## src/rtl/dual_fast_spi_pkg.sv

```systemverilog
// Shared definitions for the dual-lane SPI transmitter and its receiver.
// Holds the FSM state encoding, the default word width and the pair-counter width.
// Pure definitions: no latency, no backpressure.
package dual_fast_spi_pkg;

    localparam int NB_BIT_DEF = 32;

    function automatic int pair_w(input int nb);
        return (nb > 2) ? $clog2(nb / 2) : 1;
    endfunction

    localparam int PAIR_W = pair_w(NB_BIT_DEF);

    typedef enum logic [2:0] {
        IDLE,
        SETUP,
        HIGH,
        LOW,
        FLUSH_LO,
        FLUSH_HI,
        FLUSH_END,
        GAP
    } spi_state_t;

endpackage

```

## src/rtl/dual_fast_spi_tx_clk_div.sv

```systemverilog
// Phase timer for the SPI transmitter: tick on the last cycle of each CLK_DIV-long phase.
// Latency: tick is asserted CLK_DIV-1 cycles after run rises; pre_tick fires one cycle earlier.
// Backpressure: none; the counter is held at zero while run is low.
module spi_clk_div #(
    parameter int CLK_DIV = 2
) (
    input  logic synth_clk,
    input  logic rst_n,
    input  logic run,
    output logic tick,
    output logic pre_tick
);

    logic [7:0] cnt;

    always_ff @(posedge synth_clk or negedge rst_n) begin
        if (!rst_n) begin
            cnt <= '0;
        end else if (!run || tick) begin
            cnt <= '0;
        end else begin
            cnt <= cnt + 8'd1;
        end
    end

    assign tick     = run && (cnt == 8'(CLK_DIV - 1));
    // pre_tick has no meaning when every cycle is a terminal cycle
    assign pre_tick = run && (CLK_DIV > 1) && (cnt == 8'(CLK_DIV - 2));

endmodule

```

## src/rtl/dual_fast_spi_tx.sv

```systemverilog
// Dual-lane SPI transmitter: shifts NB_BIT-bit words MSB first, two bits per sck period.
// Latency: cs falls on the accepting edge; CLK_DIV*(NB_BIT+1) cycles of cs low per word.
// Backpressure: tx_ready only in IDLE and in the last cycle of a word (burst without cs gap).
module dual_fast_spi_tx
    import dual_fast_spi_pkg::*;
#(
    parameter int CLK_DIV = 2,
    parameter int NB_BIT  = NB_BIT_DEF,
    parameter int CS_GAP  = 2
) (
    input  logic              synth_clk,
    input  logic              rst_n,
    input  logic [NB_BIT-1:0] tx_data,
    input  logic              tx_valid,
    output logic              tx_ready,
    output logic              sck_out,
    output logic              cs_out,
    output logic              mosi1_out,
    output logic              mosi0_out,
    output logic              busy
);

    localparam int NPAIR = NB_BIT / 2;
    localparam int PW    = pair_w(NB_BIT);
    localparam int GW    = (CS_GAP > 1) ? $clog2(CS_GAP) : 1;

    spi_state_t        state, state_nxt;
    logic [NB_BIT-1:0] shreg, shreg_nxt;
    logic [PW-1:0]     pair_cnt, pair_nxt;
    logic [GW-1:0]     gap_cnt, gap_nxt;
    logic              run, tick, pre_tick, xfer, last_pair, rdy_nxt;

    assign run       = state inside {SETUP, HIGH, LOW, FLUSH_LO, FLUSH_HI, FLUSH_END};
    assign xfer      = tx_valid && tx_ready;
    assign last_pair = (pair_cnt == PW'(NPAIR - 1));

    spi_clk_div #(
        .CLK_DIV (CLK_DIV)
    ) u_clk_div (
        .synth_clk (synth_clk),
        .rst_n     (rst_n),
        .run       (run),
        .tick      (tick),
        .pre_tick  (pre_tick)
    );

    always_comb begin
        state_nxt = state;
        shreg_nxt = shreg;
        pair_nxt  = pair_cnt;
        gap_nxt   = gap_cnt;
        case (state)
            IDLE: begin
                if (xfer) begin
                    shreg_nxt = tx_data;
                    pair_nxt  = '0;
                    state_nxt = SETUP;
                end
            end
            SETUP: begin
                if (tick) state_nxt = HIGH;
            end
            HIGH: begin
                if (tick) begin
                    state_nxt = LOW;
                    // the final pair stays on the wire through the last LOW phase
                    if (!last_pair) shreg_nxt = shreg << 2;
                end
            end
            LOW: begin
                if (tick) begin
                    if (!last_pair) begin
                        pair_nxt  = pair_cnt + PW'(1);
                        state_nxt = HIGH;
                    end else if (xfer) begin
                        shreg_nxt = tx_data;
                        pair_nxt  = '0;
                        state_nxt = SETUP;
                    end else begin
                        shreg_nxt = '0;
                        state_nxt = FLUSH_LO;
                    end
                end
            end
            FLUSH_LO: begin
                if (tick) state_nxt = FLUSH_HI;
            end
            FLUSH_HI: begin
                if (tick) state_nxt = FLUSH_END;
            end
            FLUSH_END: begin
                if (tick) begin
                    gap_nxt   = '0;
                    state_nxt = GAP;
                end
            end
            GAP: begin
                if (gap_cnt == GW'(CS_GAP - 1)) begin
                    gap_nxt   = '0;
                    state_nxt = IDLE;
                end else begin
                    gap_nxt = gap_cnt + GW'(1);
                end
            end
            default: state_nxt = IDLE;
        endcase

        // ready is registered, so it is raised one cycle ahead of the final LOW cycle
        rdy_nxt = (state_nxt == IDLE)
               || (state == LOW  && last_pair && !tick && pre_tick)
               || (state == HIGH && last_pair && tick && CLK_DIV == 1);
    end

    always_ff @(posedge synth_clk or negedge rst_n) begin
        if (!rst_n) begin
            state    <= IDLE;
            shreg    <= '0;
            pair_cnt <= '0;
            gap_cnt  <= '0;
            tx_ready <= 1'b0;
            sck_out  <= 1'b0;
            cs_out   <= 1'b1;
            busy     <= 1'b0;
        end else begin
            state    <= state_nxt;
            shreg    <= shreg_nxt;
            pair_cnt <= pair_nxt;
            gap_cnt  <= gap_nxt;
            tx_ready <= rdy_nxt;
            sck_out  <= (state_nxt == HIGH) || (state_nxt == FLUSH_HI);
            cs_out   <= !(state_nxt inside {SETUP, HIGH, LOW});
            busy     <= (state_nxt != IDLE);
        end
    end

    // shreg is cleared whenever cs is high, which keeps both lanes at zero there
    assign mosi1_out = shreg[NB_BIT-1];
    assign mosi0_out = shreg[NB_BIT-2];

endmodule

```

## config.mk

```make
export PLATFORM = asap7
export DESIGN_NAME = dual_fast_spi_tx
export DESIGN_NICKNAME = d
export VERILOG_FILES = /design/src/rtl/dual_fast_spi_pkg.sv /design/src/rtl/dual_fast_spi_tx_clk_div.sv /design/src/rtl/dual_fast_spi_tx.sv
export SDC_FILE = /design/constraint.sdc
export NUM_CORES = 1
export LEC_CHECK = 0
export ABC_AREA = 1
export BUFFER_PORTS_ARGS = -buffer_cell BUFx2_ASAP7_75t_R
export CAP_MARGIN = 20
export CORE_UTILIZATION = 59
export CORNER = BC
export DETAILED_ROUTE_END_ITERATION = 8
export GPL_TIMING_DRIVEN = 0
export PLACE_DENSITY = 0.87
export SLEW_MARGIN = 20
export SYNTH_ARGS = -nofsm -noshare
export SYNTH_HDL_FRONTEND = slang
export SYNTH_SLANG_ARGS = --single-unit
export TNS_END_PERCENT = 20
```

## constraint.sdc

```tcl
# times in ps, capacitances in fF
create_clock -name synth_clk -period 250 [get_ports synth_clk]
set_input_delay 12.5 -clock synth_clk [delete_from_list [all_inputs] [get_ports synth_clk]]
set_output_delay 12.5 -clock synth_clk [all_outputs]
set_load 0.5 [all_outputs]
```

# Yosys cells after proc, flatten, opt, wreduce, memory -nomap -nowiden
# Cells that the tools add are included.
[totals]
out_inout_bits = 6
inputBits = 35
ff_bits = 52
word_cells = 81
[classes]
mux = 26
add_sub_neg = 3
reduce_logical = 24
eq_ne = 19
[ops]
columns = ["cell", "count"]
rows = [
  ["32-bit two-way mux", 6],
  ["32-bit one-hot mux with 3 select lines", 1],
  ["3-bit two-way mux", 10],
  ["3-bit one-hot mux with 8 select lines", 1],
  ["3-bit equality test, second input constant", 5],
  ["3-bit by 2-bit equality test with 1-bit output, second input constant", 4],
  ["4-bit two-way mux", 3],
  ["2-bit != test, second input constant", 6],
  ["3-bit nonzero test", 3],
  ["8-bit by 1-bit adder with 8-bit output, second input constant", 1],
  ["8-bit by 1-bit equality test with 1-bit output, second input constant", 1],
  ["8-bit zero test", 1],
  ["8-bit two-way mux", 1],
  ["4-bit one-hot mux with 2 select lines", 1],
  ["3-bit by 1-bit equality test with 1-bit output, second input constant", 2],
  ["1-bit logical AND", 6],
  ["3-bit zero test", 2],
  ["6-bit AND reduction", 1],
  ["6-bit nonzero test", 1],
  ["4-bit by 1-bit adder with 4-bit output, second input constant", 1],
  ["4-bit equality test, second input constant", 1],
  ["2-bit AND reduction", 2],
  ["2-bit nonzero test", 2],
  ["1-bit zero test", 3],
  ["other kinds (4)", 7],
]

# Logic depth before layout (Yosys ltp)
# Gate-level depths: netlist (run 1).
[depth]
depth_word = 8
mapped_depth = 11
mapped_depth_nobuf = 10

# Modules after synthesis
# From an unflattened synthesis (run 1), not the netlist that was laid out.
[hier_totals]
hier_cells = 438
area_unflattened_um2 = 58.757
[by_module_without_submodules]
columns = ["module", "cells_per_inst", "n_inst", "area_per_inst_um2"]
rows = [
  ["dual_fast_spi_tx", 378, 1, 50.957],
  ["spi_clk_div", 60, 1, 7.800],
]

# Worst setup path after synthesis (run 1)
# OpenSTA, ideal clock, no wires.
[synth_timing]
path_type = "register to register"
startpoint = "register u_clk_div.cnt[4]"
endpoint = "register shreg[10]"
path_buffers = 1
t_required_ps = 234.8
setup_ps = 15.2
stages_incl_launch_ff = 11
arrival_time_ps = 193.3
setup_slack_ps = 41.4
path_cell_list = "DFFASRHQNx1 > NAND2x1 > NOR2x2 > NAND2x2 > NAND2x1 > NAND2x1 > INVx2 > NAND2x2 > BUFx12f > NAND2x2 > OAI21x1"
[synth_between]
elab_chain_len = 4
elab_cells_between_ends = 5
classes_between = "eq/ne (3); reduce/logical (2)"
[synth_rtl]
columns = ["element", "line", "text"]
rows = [
  ["from (decl)", "dual_fast_spi_tx_clk_div.sv:14", "logic [7:0] cnt;"],
  ["from (signal assigned)", "dual_fast_spi_tx_clk_div.sv:22", "cnt <= cnt + 8'd1;"],
  ["8-bit by 1-bit equality test with 1-bit output *", "dual_fast_spi_tx_clk_div.sv:26", "assign tick = run && (cnt == 8'(CLK_DIV - 1));"],
  ["1-bit logical AND *", "dual_fast_spi_tx_clk_div.sv:26", ""],
  ["2-bit != test (no line)", "--", ""],
  ["6-bit AND reduction (no line) *", "--", ""],
  ["to (signal assigned)", "dual_fast_spi_tx.sv:126", "shreg <= shreg_nxt;"],
  ["to (decl)", "dual_fast_spi_tx.sv:28", "logic [NB_BIT-1:0] shreg, shreg_nxt;"],
]
# Every way passes the cells marked *; elsewhere a longest branch is shown, timed or not.
# A chain may end at the register's enable or synchronous reset.

# Final worst setup path (run 1)
[layout_timing]
startpoint = "register u_clk_div.cnt[4]"
endpoint = "register shreg[18]"
# The elaborated chain is that of the path after synthesis.

==> flow_summary_export.csv, run 1 <==
group,metric,value,unit
logic_synthesis,synth_most_common_cell,"INVx1",
status,violations,"negative hold slack",
drt,postRouteAntennaNets,0,
sta,fin_skew,5.27,ps
global_route,grt_first_pass_wirelength,1.43,mm
floorplan,core,80.4,sq um
global_route,grt_use_total,0.0860,
sta,finalSetupTns,0,ps
floorplan,ios,41,
clock_network,cts.path.max_buffers,2,
drt,routed_wl,816,microns
drt,dr.pass1.iters,3,
clock_network,cts_buffers,5,
clock_network,root_buffer,"BUFx2",
worst_setup_path,worstRegToRegCells,10,
logic_synthesis,synth_seq_area_share,0.408,
worst_setup_path,timing.rr.end,"shreg[18]",
logic_synthesis,ys_ff_latch,52,
worst_setup_path,regToRegSetupSlack,22,ps
placement,dp.final_hpwl,589,microns
worst_setup_path,crit_chain,"NAND2x1 -> NOR2x2 -> NAND2x2 -> NAND2x1 -> NAND2x1 -> INVx2 -> NAND2x2 -> BUFx12f -> NAND2x2 -> OAI21x1",
global_route,use_m3,0.194,
cells_and_area,final_layout_size_suffix_gt1_frac,0.370,
worst_setup_path,cpPeakStageDelay,56,ps
worst_setup_path,slowest_stage,"DFFASRHQNx1",
cells_and_area,multiInputGateArea,23.3,sq um
drt,detail_route.vias_per_cell,5.93,
placement,dpl_cell_area,55.4,sq um
global_route,grt_max_degree,53,
logic_synthesis,yosysWarnings,1,
logic_synthesis,syn_inst,336,
floorplan,initial_core_util,0.601,
sta,whs,-6.49,ps
worst_hold_path,hold_class,"primary input to async pin",
sta,max_slew_margin,0.431,
sta,period_share,0.911,
sta,finalHoldViolCount,2,
clock_network,cts_tree,"built",
power_and_ir_drop,vdd_drop_max,10.7,mV
cells_and_area,regArea,19.7,sq um
clock_network,cts_setup_buffers,0,
clock_network,clkSlewWorstSetupHoldPaths,35,ps
global_route,grt_overflow,0,
placement,pre_cts_ws,29.4,ps
global_route,m4_usage,0.0164,
cells_and_area,fillers,376,
cells_and_area,final_nets,531,
logic_synthesis,yosysTopAreaCell,"DFFASRHQNx1",
logic_synthesis,synth_common_cells,"65 x INVx1, 52 x DFFASRHQNx1, 39 x OAI21x1",
logic_synthesis,synth_top_area_frac,0.408,
logic_synthesis,syn_avg_cell_area,0.144,sq um
sta,setup_viol,0,
drt,num_vias,3337,
global_route,busiest_layer,"M3",
clock_network,htreeDepth,2,
power_and_ir_drop,leakage,30.2,nW
logic_synthesis,yosys-top-cells-area,"DFFASRHQNx1 41%, NAND2x2 11%, OAI21x1 9.4%, AOI22x1 9.1%, INVx1 5.9%",
sta,slew_violations,0,
floorplan,dieArea,122,sq um
logic_synthesis,synthArstFlopShare,1.00,
clock_network,cts_sinks,52,
cells_and_area,final_core_util,0.758,
worst_setup_path,crit_arrival,257,ps
global_route,use_m2,0.185,
drt,drt_iter0_markers,79,
sta,rsz0062_at_grt,"no",
cells_and_area,area_growth_syn_to_layout,26.1,%
worst_setup_path,timing.rr.start,"u_clk_div.cnt[4]",
clock_network,clkLatencyLatePin,42,ps
logic_synthesis,synth_cell_types,28,
cells_and_area,final_design_area_no_fill,60.9,sq um
sta,clock.fmax,4390,MHz
placement,port-buffer-count,40,
worst_setup_path,required,279,ps
worst_setup_path,cp-start-kind,"register",
floorplan,die-height,11.0,microns
drt,drc_errors,0,
placement,place_congestion,0.528,
job,drv_cap,0,
worst_setup_path,crit_type,"register to register",
worst_setup_path,cp_max_fo,10,
sta,finalWorstSetupSlack,22.2,ps
sta,worst_slew_pin_slew,182,ps
power_and_ir_drop,power,1.96,mW
floorplan,die_width,11.0,microns
global_route,grt_pass1_vias,3363,
logic_synthesis,ys.flop_type,"DFFASRHQNx1",
floorplan,num_rows,33,
sta,fin_crit,228,ps
status,outcome,"finished, violations left",
logic_synthesis,syn-cell-area,48.3,sq um
drt,wl_per_cell,1.45,microns
power_and_ir_drop,power_density,32200,nW/um^2
worst_setup_path,end_kind,"register",
cells_and_area,antenna-diode-count,0,
-- layout make-up --
cell class,instances,area share
clock buffer,8,0.0165
tap,66,0.0316
sequential,52,0.324
timing repair buffer,102,0.122
multi-input combinational,195,0.382
inverter,73,0.0546
buffer,15,0.0321
tie,52,0.0373
-- placed cells by master, fill, tap and decap left out --
master       instances
OAI21x1             39
TIEHIx1             52
INVx1               65
NOR2x2               4
NAND3x1              2
BUFx6f               2
AND3x1               5
DFFASRHQNx1         52
OR4x1                2
NAND2x2             35
AO21x1               7
NOR2x1              16
AND2x2               5
BUFx8                1
INVx2                7
INVx3                1
BUFx12f              3
BUFx3                1
NAND2x1             30
NAND3x2              1
OR5x1                1
BUFx4f               3
OA21x2               5
XOR2x2               1
NOR3x1               3
AO22x1               1
BUFx2              113
BUFx12               2
AOI22x1             30
AOI21x1              8
-- routing by layer --
metal | vias to the layer above | wire [microns] | share of wire
M4 | 26 | 68 | 0.083
M7 | - | 0 | 0
M3 | 163 | 441 | 0.54
M5 | 0 | 23 | 0.028
M1 | 1324 | - | -
M6 | 0 | 0 | 0
M2 | 1824 | 282 | 0.35
-- kinds of logic (layout without fill, tap and decap cells) --
logic type,Yosys count,count (layout),synth area share
buffers and inverters,88,198,0.109
AO/OA/AOI/OAI,90,90,0.230
other,1,52,0.000906
flip-flops,52,52,0.408
XOR/XNOR,1,1,0.00332
AND/OR/NAND/NOR,104,104,0.248
-- registers in the layout, indices dropped and copies added (netlist names) --
signal / flops
busy: 1
cs_out: 1
gap_cnt: 1
pair_cnt: 4
sck_out: 1
shreg: 32
state: 3
tx_ready: 1
u_clk_div.cnt: 8
-- power breakdown --
group	switching, mW	internal [mW]	total (mW)
Sequential	0.0537	0.448	0.501
Clock	0.0984	0.100	0.198
Combinational	0.815	0.448	1.26
Total	0.967	0.996	1.96
-- metrics by stage --
stage	instances	hold WS [ps]
6_report	563	-6.49
5_1_grt	563	0.0142
4_1_cts	563	1.05
3_5_place_dp	493	27.4
3_3_place_gp	493	27.0
2_1_floorplan	387	-13.3
-- worst max path at each step --
stage / from / end / slack [ps] / cells after the start
after floorplan: u_clk_div.cnt[4] / shreg[10] / 41 / 10
after global placement: u_clk_div.cnt[4] / shreg[20] / 30 / 10
after detailed placement: u_clk_div.cnt[4] / shreg[12] / 29 / 10
after CTS: u_clk_div.cnt[4] / shreg[17] / 24 / 10
after global routing: u_clk_div.cnt[4] / shreg[22] / 13 / 10
final: u_clk_div.cnt[4] / shreg[18] / 22 / 10
-- what timing repair did --
item                      CTS  global route
gates resized for setup     0             0
hold buffers               62             0
hold endpoints to repair   32             0
-- worst max-delay path: cells and delay by family (launching register included) --
kind	cells	cell delay [ps]
DFF	1	56
AOI/OAI and AO/OA	1	6
buffers and inverters	2	32
and+or+nand+nor	7	115
Note: power is estimated with default switching activity, not from simulation.
==> run 2: changes to the inputs <==
Settings changed: CORE_ASPECT_RATIO set to 0.75, CTS_CLUSTER_DIAMETER set to 5.
==> flow_summary_export.csv, run 2 (synthesized netlist as in run 1, its figures left out) <==
group,metric,value,unit
status,outcome,"completed",
global_route,grt_max_degree,53,
drt,m4WireLength,82,microns
job,drv_cap,0,
floorplan,initial_core_util,0.616,
placement,port-buffer-count,40,
cells_and_area,final_design_area_no_fill,61.1,sq um
drt,routed_wl,891,microns
cells_and_area,largest_reg_flops,32,
sta,rsz0062_at_grt,"no",
sta,worst_slew_pin_slew,175,ps
cells_and_area,antenna-diode-count,0,
cells_and_area,regMostFlops,"shreg",
sta,fin_crit,231,ps
cells_and_area,final_cell_mix,"122 x BUFx2, 65 x INVx1, 52 x DFFASRHQNx1, 52 x TIEHIx1, 39 x OAI21x1",
global_route,grt_overflow,0,
cells_and_area,layout_commonest_cell,"BUFx2",
cells_and_area,top_regs,"shreg: 32 flops, u_clk_div.cnt: 8 flops, pair_cnt: 4 flops",
worst_setup_path,worstRegToRegCells,10,
placement,dp.final_hpwl,613,microns
clock_network,cts_buffers,5,
worst_setup_path,cp.buffers_inverters,2,
drt,m2_length,314,microns
drt,postRouteAntennaNets,0,
sta,slew_violations,0,
drt,drc_errors,0,
drt,num_vias,3415,
drt,drt_iter0_markers,59,
sta,setup_viol,0,
power_and_ir_drop,pwr-share-seq,0.256,
drt,detail_route.vias_per_cell,6.08,
worst_setup_path,crit_chain,"NAND2x1 -> NOR2x2 -> NAND2x2 -> NAND2x1 -> NAND2x1 -> INVx2 -> NAND2x2 -> BUFx12f -> NAND2x2 -> OAI21x1",
clock_network,clkLatencyLatePin,43,ps
worst_setup_path,slowest_stage,"DFFASRHQNx1",
power_and_ir_drop,power_frac_clock,0.092,
cells_and_area,final_nets,540,
floorplan,ios,41,
power_and_ir_drop,leakage,30.5,nW
worst_setup_path,cp-start-kind,"register",
worst_setup_path,cpPeakStageDelay,56,ps
floorplan,die_width,12.4,microns
sta,fin_skew,4.65,ps
worst_setup_path,required,278,ps
cells_and_area,area_growth_syn_to_layout,26.6,%
floorplan,num_rows,28,
sta,finalHoldViolCount,0,
worst_setup_path,cp_max_fo,10,
drt,wl_per_cell,1.59,microns
clock_network,cts_sinks,52,
drt,dr.pass1.iters,4,
floorplan,die-height,9.84,microns
clock_network,clkSlewWorstSetupHoldPaths,36,ps
clock_network,cts.path.max_buffers,2,
clock_network,htreeDepth,2,
global_route,grt_first_pass_wirelength,1.49,mm
power_and_ir_drop,p_int,0.975,mW
floorplan,dieArea,122,sq um
power_and_ir_drop,power.switching,0.987,mW
worst_setup_path,cp.depth,10,
sta,period_share,0.926,
power_and_ir_drop,power_density,32100,nW/um^2
global_route,grt_use_total,0.0925,
worst_hold_path,hold_path_depth,5,
placement,place_congestion,0.525,
sta,clock.fmax,4320,MHz
worst_setup_path,crit_arrival,260,ps
floorplan,core,78.4,sq um
clock_network,root_buffer,"BUFx2",
cells_and_area,final_layout_size_suffix_gt1_frac,0.381,
global_route,grt_pass1_vias,3333,
placement,dpl_cell_area,55.1,sq um
power_and_ir_drop,combPwrFrac,0.652,
worst_setup_path,end_kind,"register",
power_and_ir_drop,vdd_drop_max,14.3,mV
sta,max_slew_margin,0.454,
worst_setup_path,cp_top_family,"simple AND/OR/NAND/NOR gates",
clock_network,cts_tree,"built",
power_and_ir_drop,netSwitchingFraction,0.503,
worst_setup_path,crit_type,"register to register",
sta,finalSetupTns,0,ps
drt,dr_wl_m3,466,microns
worst_hold_path,hold_class,"primary input to register",
run 2: per-stage QoR:
step / std cells / hold WS [ps] / utilization / power, mW / setup WS [ps]
after global routing: 562 / 0.429 / 0.780 / 2.03 / 12.1
after global placement: 483 / 26.9 / 0.703 / 1.73 / 31.3
after detailed placement: 483 / 27.3 / 0.703 / 1.76 / 28.9
final: 562 / 1.89 / 0.780 / 1.96 / 18.5
after CTS: 555 / 0.00455 / 0.773 / 1.95 / 22.6
after floorplan: 387 / -13.3 / - / 1.62 / 41.4
run 2: layer usage:
metal | global-route usage | part of all wire
M7 | 0 | 0
M6 | 0 | 0
M5 | 0.0258 | 0.030
M4 | 0.0192 | 0.092
M3 | 0.193 | 0.52
M2 | 0.211 | 0.35
run 2: cell type report:
type	instances	area, sq um
plain buffers	15	1.95
clock buffers	7	0.773
clock inverters	1	0.102
fillers	352	17.2
inverters	73	3.32
multi-input cells	195	23.3
flip-flops and latches	52	19.7
well taps	56	1.63
tie cells	52	2.27
repair buffers	111	8.09
run 2: repair_timing:
| item | in CTS | in global routing |
|---|---|---|
| setup buffers | 0 | 0 |
| endpoints found under the hold margin | 32 | 8 |
| gates resized for setup | 0 | 0 |
| hold buffers | 64 | 7 |
| setup endpoints to repair | 0 | 0 |
run 2: power groups by stage:
stage,clock [mW],sequential (mW),combinational [mW]
finish,0.180,0.502,1.28
global route,0.189,0.508,1.34
CTS,0.181,0.503,1.27
detailed placement,0,0.512,1.25
global placement,0,0.509,1.23
floorplan,0,0.506,1.12
run 2: path summary, 6_finish.rpt:
check                                 start         to  slack (ps)
max in group asynchronous             rst_n     cs_out         169
max                        u_clk_div.cnt[4]  shreg[23]          19
min reg2reg                        shreg[0]   shreg[0]          39
min in group asynchronous             rst_n  shreg[31]           7
max reg2reg                u_clk_div.cnt[4]  shreg[23]          19
min                             tx_data[12]  shreg[12]           2
run 2: worst reg2reg max path: cells and delay by family, from the launching register on:
kind,cells,stage delay [ps]
buf+inv,2,33
flops,1,56
compound gates,1,6
simple gates,7,122
==> run 3: changes to the inputs <==
Settings changed: ABC_AREA 1 to unset, CORE_UTILIZATION 59 to 50, PLACE_DENSITY 0.87 to 0.77.
==> flow_summary_export.csv, run 3 <==
group,metric,value,unit
drt,postRouteAntennaNets,0,
logic_synthesis,synthArstFlopShare,1.00,
floorplan,die-height,10.0,microns
logic_synthesis,yosysTopAreaCell,"DFFASRHQNx1",
sta,fin_crit,222,ps
clock_network,cts_setup_buffers,0,
worst_setup_path,crit_chain,"OR4x1 -> XNOR2x1 -> AO21x2 -> NAND2x2 -> BUFx3 -> OA21x2",
worst_setup_path,timing.rr.end,"shreg[20]",
power_and_ir_drop,power_density,34100,nW/um^2
job,drv_cap,0,
cells_and_area,top_regs,"shreg: 32 flops, u_clk_div.cnt: 8 flops, pair_cnt: 4 flops",
logic_synthesis,synth_comb_area_leader,"compound AO/OA/AOI/OAI gates",
power_and_ir_drop,leakage,24.3,nW
placement,place_congestion,0.542,
worst_setup_path,cp_top_family,"simple AND/OR/NAND/NOR gates",
cells_and_area,final_design_area_no_fill,52.7,sq um
worst_setup_path,slowest_stage,"DFFASRHQNx1",
clock_network,cts_buffers,5,
sta,whs,-4.17,ps
logic_synthesis,yosys-top-cells-area,"DFFASRHQNx1 46%, AO21x1 8.0%, AO32x1 7.9%, OA21x2 6.9%, INVx1 4.6%",
clock_network,clkLatencyLatePin,44,ps
worst_setup_path,timing.rr.start,"pair_cnt[0]",
sta,slew_violations,0,
logic_synthesis,synth_common_cells,"52 x DFFASRHQNx1, 45 x INVx1, 39 x AO21x1",
worst_setup_path,crit_end,"shreg[20]",
clock_network,cts_sinks,52,
logic_synthesis,syn_inst,307,
clock_network,cts_resized,0,
cells_and_area,regMostFlops,"shreg",
sta,period_share,0.890,
cells_and_area,antenna-diode-count,0,
placement,dpl_cell_area,49.7,sq um
logic_synthesis,synth_top_area_frac,0.460,
clock_network,cts.path.max_buffers,2,
logic_synthesis,ys_ff_latch,52,
logic_synthesis,synthAdderAreaFrac,0,
global_route,grt_max_degree,53,
worst_setup_path,cp_max_fo,10,
status,violations,"negative hold slack",
floorplan,initial_core_util,0.514,
clock_network,hold_buffers,30,
sta,max_slew_margin,0.427,
sta,finalSetupTns,0,ps
logic_synthesis,synth_cell_types,39,
floorplan,core,83.3,sq um
cells_and_area,final_cell_mix,"85 x BUFx2, 52 x DFFASRHQNx1, 52 x TIEHIx1",
sta,worst_slew_pin_slew,183,ps
drt,dr.pass1.iters,4,
global_route,grt_pass1_vias,3091,
floorplan,ios,41,
global_route,grt_use_total,0.0844,
cells_and_area,final_layout_size_suffix_gt1_frac,0.374,
logic_synthesis,syn_avg_cell_area,0.140,sq um
sta,rsz0062_at_grt,"no",
clock_network,clkSlewWorstSetupHoldPaths,22,ps
logic_synthesis,synth_xor_area_frac,0.0116,
clock_network,htreeDepth,2,
worst_setup_path,cp-start-kind,"register",
worst_setup_path,timing.critical_path.from,"pair_cnt[0]",
worst_setup_path,end_kind,"register",
logic_synthesis,ys.flop_type,"DFFASRHQNx1",
worst_setup_path,worstRegToRegCells,6,
cells_and_area,final_core_util,0.633,
worst_setup_path,cp.depth,6,
worst_hold_path,hold_class,"primary input to async pin",
cells_and_area,layout_commonest_cell,"BUFx2",
status,outcome,"finished, violations left",
cells_and_area,final_nets,470,
drt,drt_iter0_markers,98,
cells_and_area,area_growth_syn_to_layout,23.0,%
logic_synthesis,synth_most_common_cell,"DFFASRHQNx1",
worst_setup_path,cp.buffers_inverters,1,
drt,detail_route.vias_per_cell,6.94,
sta,setup_viol,0,
global_route,grt_overflow,0,
logic_synthesis,yosysWarnings,1,
logic_synthesis,synth_seq_area_share,0.460,
sta,finalHoldViolCount,2,
drt,num_vias,3427,
floorplan,dieArea,127,sq um
logic_synthesis,synth_simple_gate_area_frac,0.148,
clock_network,root_buffer,"BUFx4",
sta,clock.fmax,4490,MHz
worst_setup_path,crit_type,"register to register",
worst_setup_path,crit_arrival,252,ps
cells_and_area,largest_reg_flops,32,
sta,fin_skew,4.03,ps
worst_setup_path,regToRegSetupSlack,28,ps
clock_network,cts_tree,"built",
power_and_ir_drop,vdd_drop_max,10.4,mV
placement,dp.final_hpwl,606,microns
logic_synthesis,synth_compound_area_frac,0.285,
worst_setup_path,cpPeakStageDelay,58,ps
placement,port-buffer-count,40,
drt,wl_per_cell,1.75,microns
floorplan,num_rows,29,
drt,drc_errors,0,
drt,routed_wl,865,microns
logic_synthesis,syn-cell-area,42.8,sq um
worst_setup_path,required,280,ps
global_route,grt_first_pass_wirelength,1.43,mm
floorplan,die_width,12.7,microns
## run 3: logic make-up (layout without fill, tap and decap cells)
| logic type | count (synthesis) | in the layout |
|---|---|---|
| other | 1 | 52 |
| AO/OA/AOI/OAI | 114 | 114 |
| AND/OR/NAND/NOR | 65 | 65 |
| XOR/XNOR | 3 | 3 |
| flip-flops | 52 | 52 |
| buffers and inverters | 72 | 150 |
## run 3: stage by stage
step	hold slack, ps	std cells	setup slack (ps)	power (mW)
2_1_floorplan	-13.3	358	47.7	1.49
3_3_place_gp	36.8	456	32.7	1.60
3_5_place_dp	36.1	456	33.1	1.62
4_1_cts	0.577	494	29.6	1.79
5_1_grt	0.215	494	22.1	1.86
6_report	-4.17	494	27.5	1.80
## run 3: worst min path at each step
stage                           from               end  slack (ps)  depth (start not counted)
after global placement    tx_data[0]          shreg[0]          37                          3
after global routing      tx_data[1]          shreg[1]         0.2                          4
after CTS                 tx_data[0]          shreg[0]         0.6                          4
after floorplan                rst_n            cs_out         -13                          0
after detailed placement  tx_data[0]          shreg[0]          36                          3
final                          rst_n  u_clk_div.cnt[5]          -4                          1
## run 3: report_power, final
| part | switching [mW] | internal [mW] | leakage [nW] | total [mW] |
|---|---|---|---|---|
| combinational | 0.515 | 0.546 | 17.7 | 1.06 |
| sequential | 0.0653 | 0.500 | 6.02 | 0.565 |
| clock | 0.0950 | 0.0764 | 0.620 | 0.171 |
| total | 0.675 | 1.12 | 24.3 | 1.80 |
## run 3: cell type report
class / count / area [sq um]
inverters: 50 / 2.29
multi-input cells: 182 / 19.0
fillers: 435 / 30.6
tie cells: 52 / 2.27
flip-flops and latches: 52 / 19.7
plain buffers: 22 / 1.76
clock buffers: 8 / 0.831
well taps: 58 / 1.69
repair buffers: 70 / 5.10
## run 3: routing by layer
metal	vias to the layer above	global-route usage	wire [microns]
M2	1867	0.217	355
M6	0	0	0
M4	30	0.0192	87
M1	1288	-	-
M3	242	0.157	396
M5	0	0.0203	27
M7	-	0	0
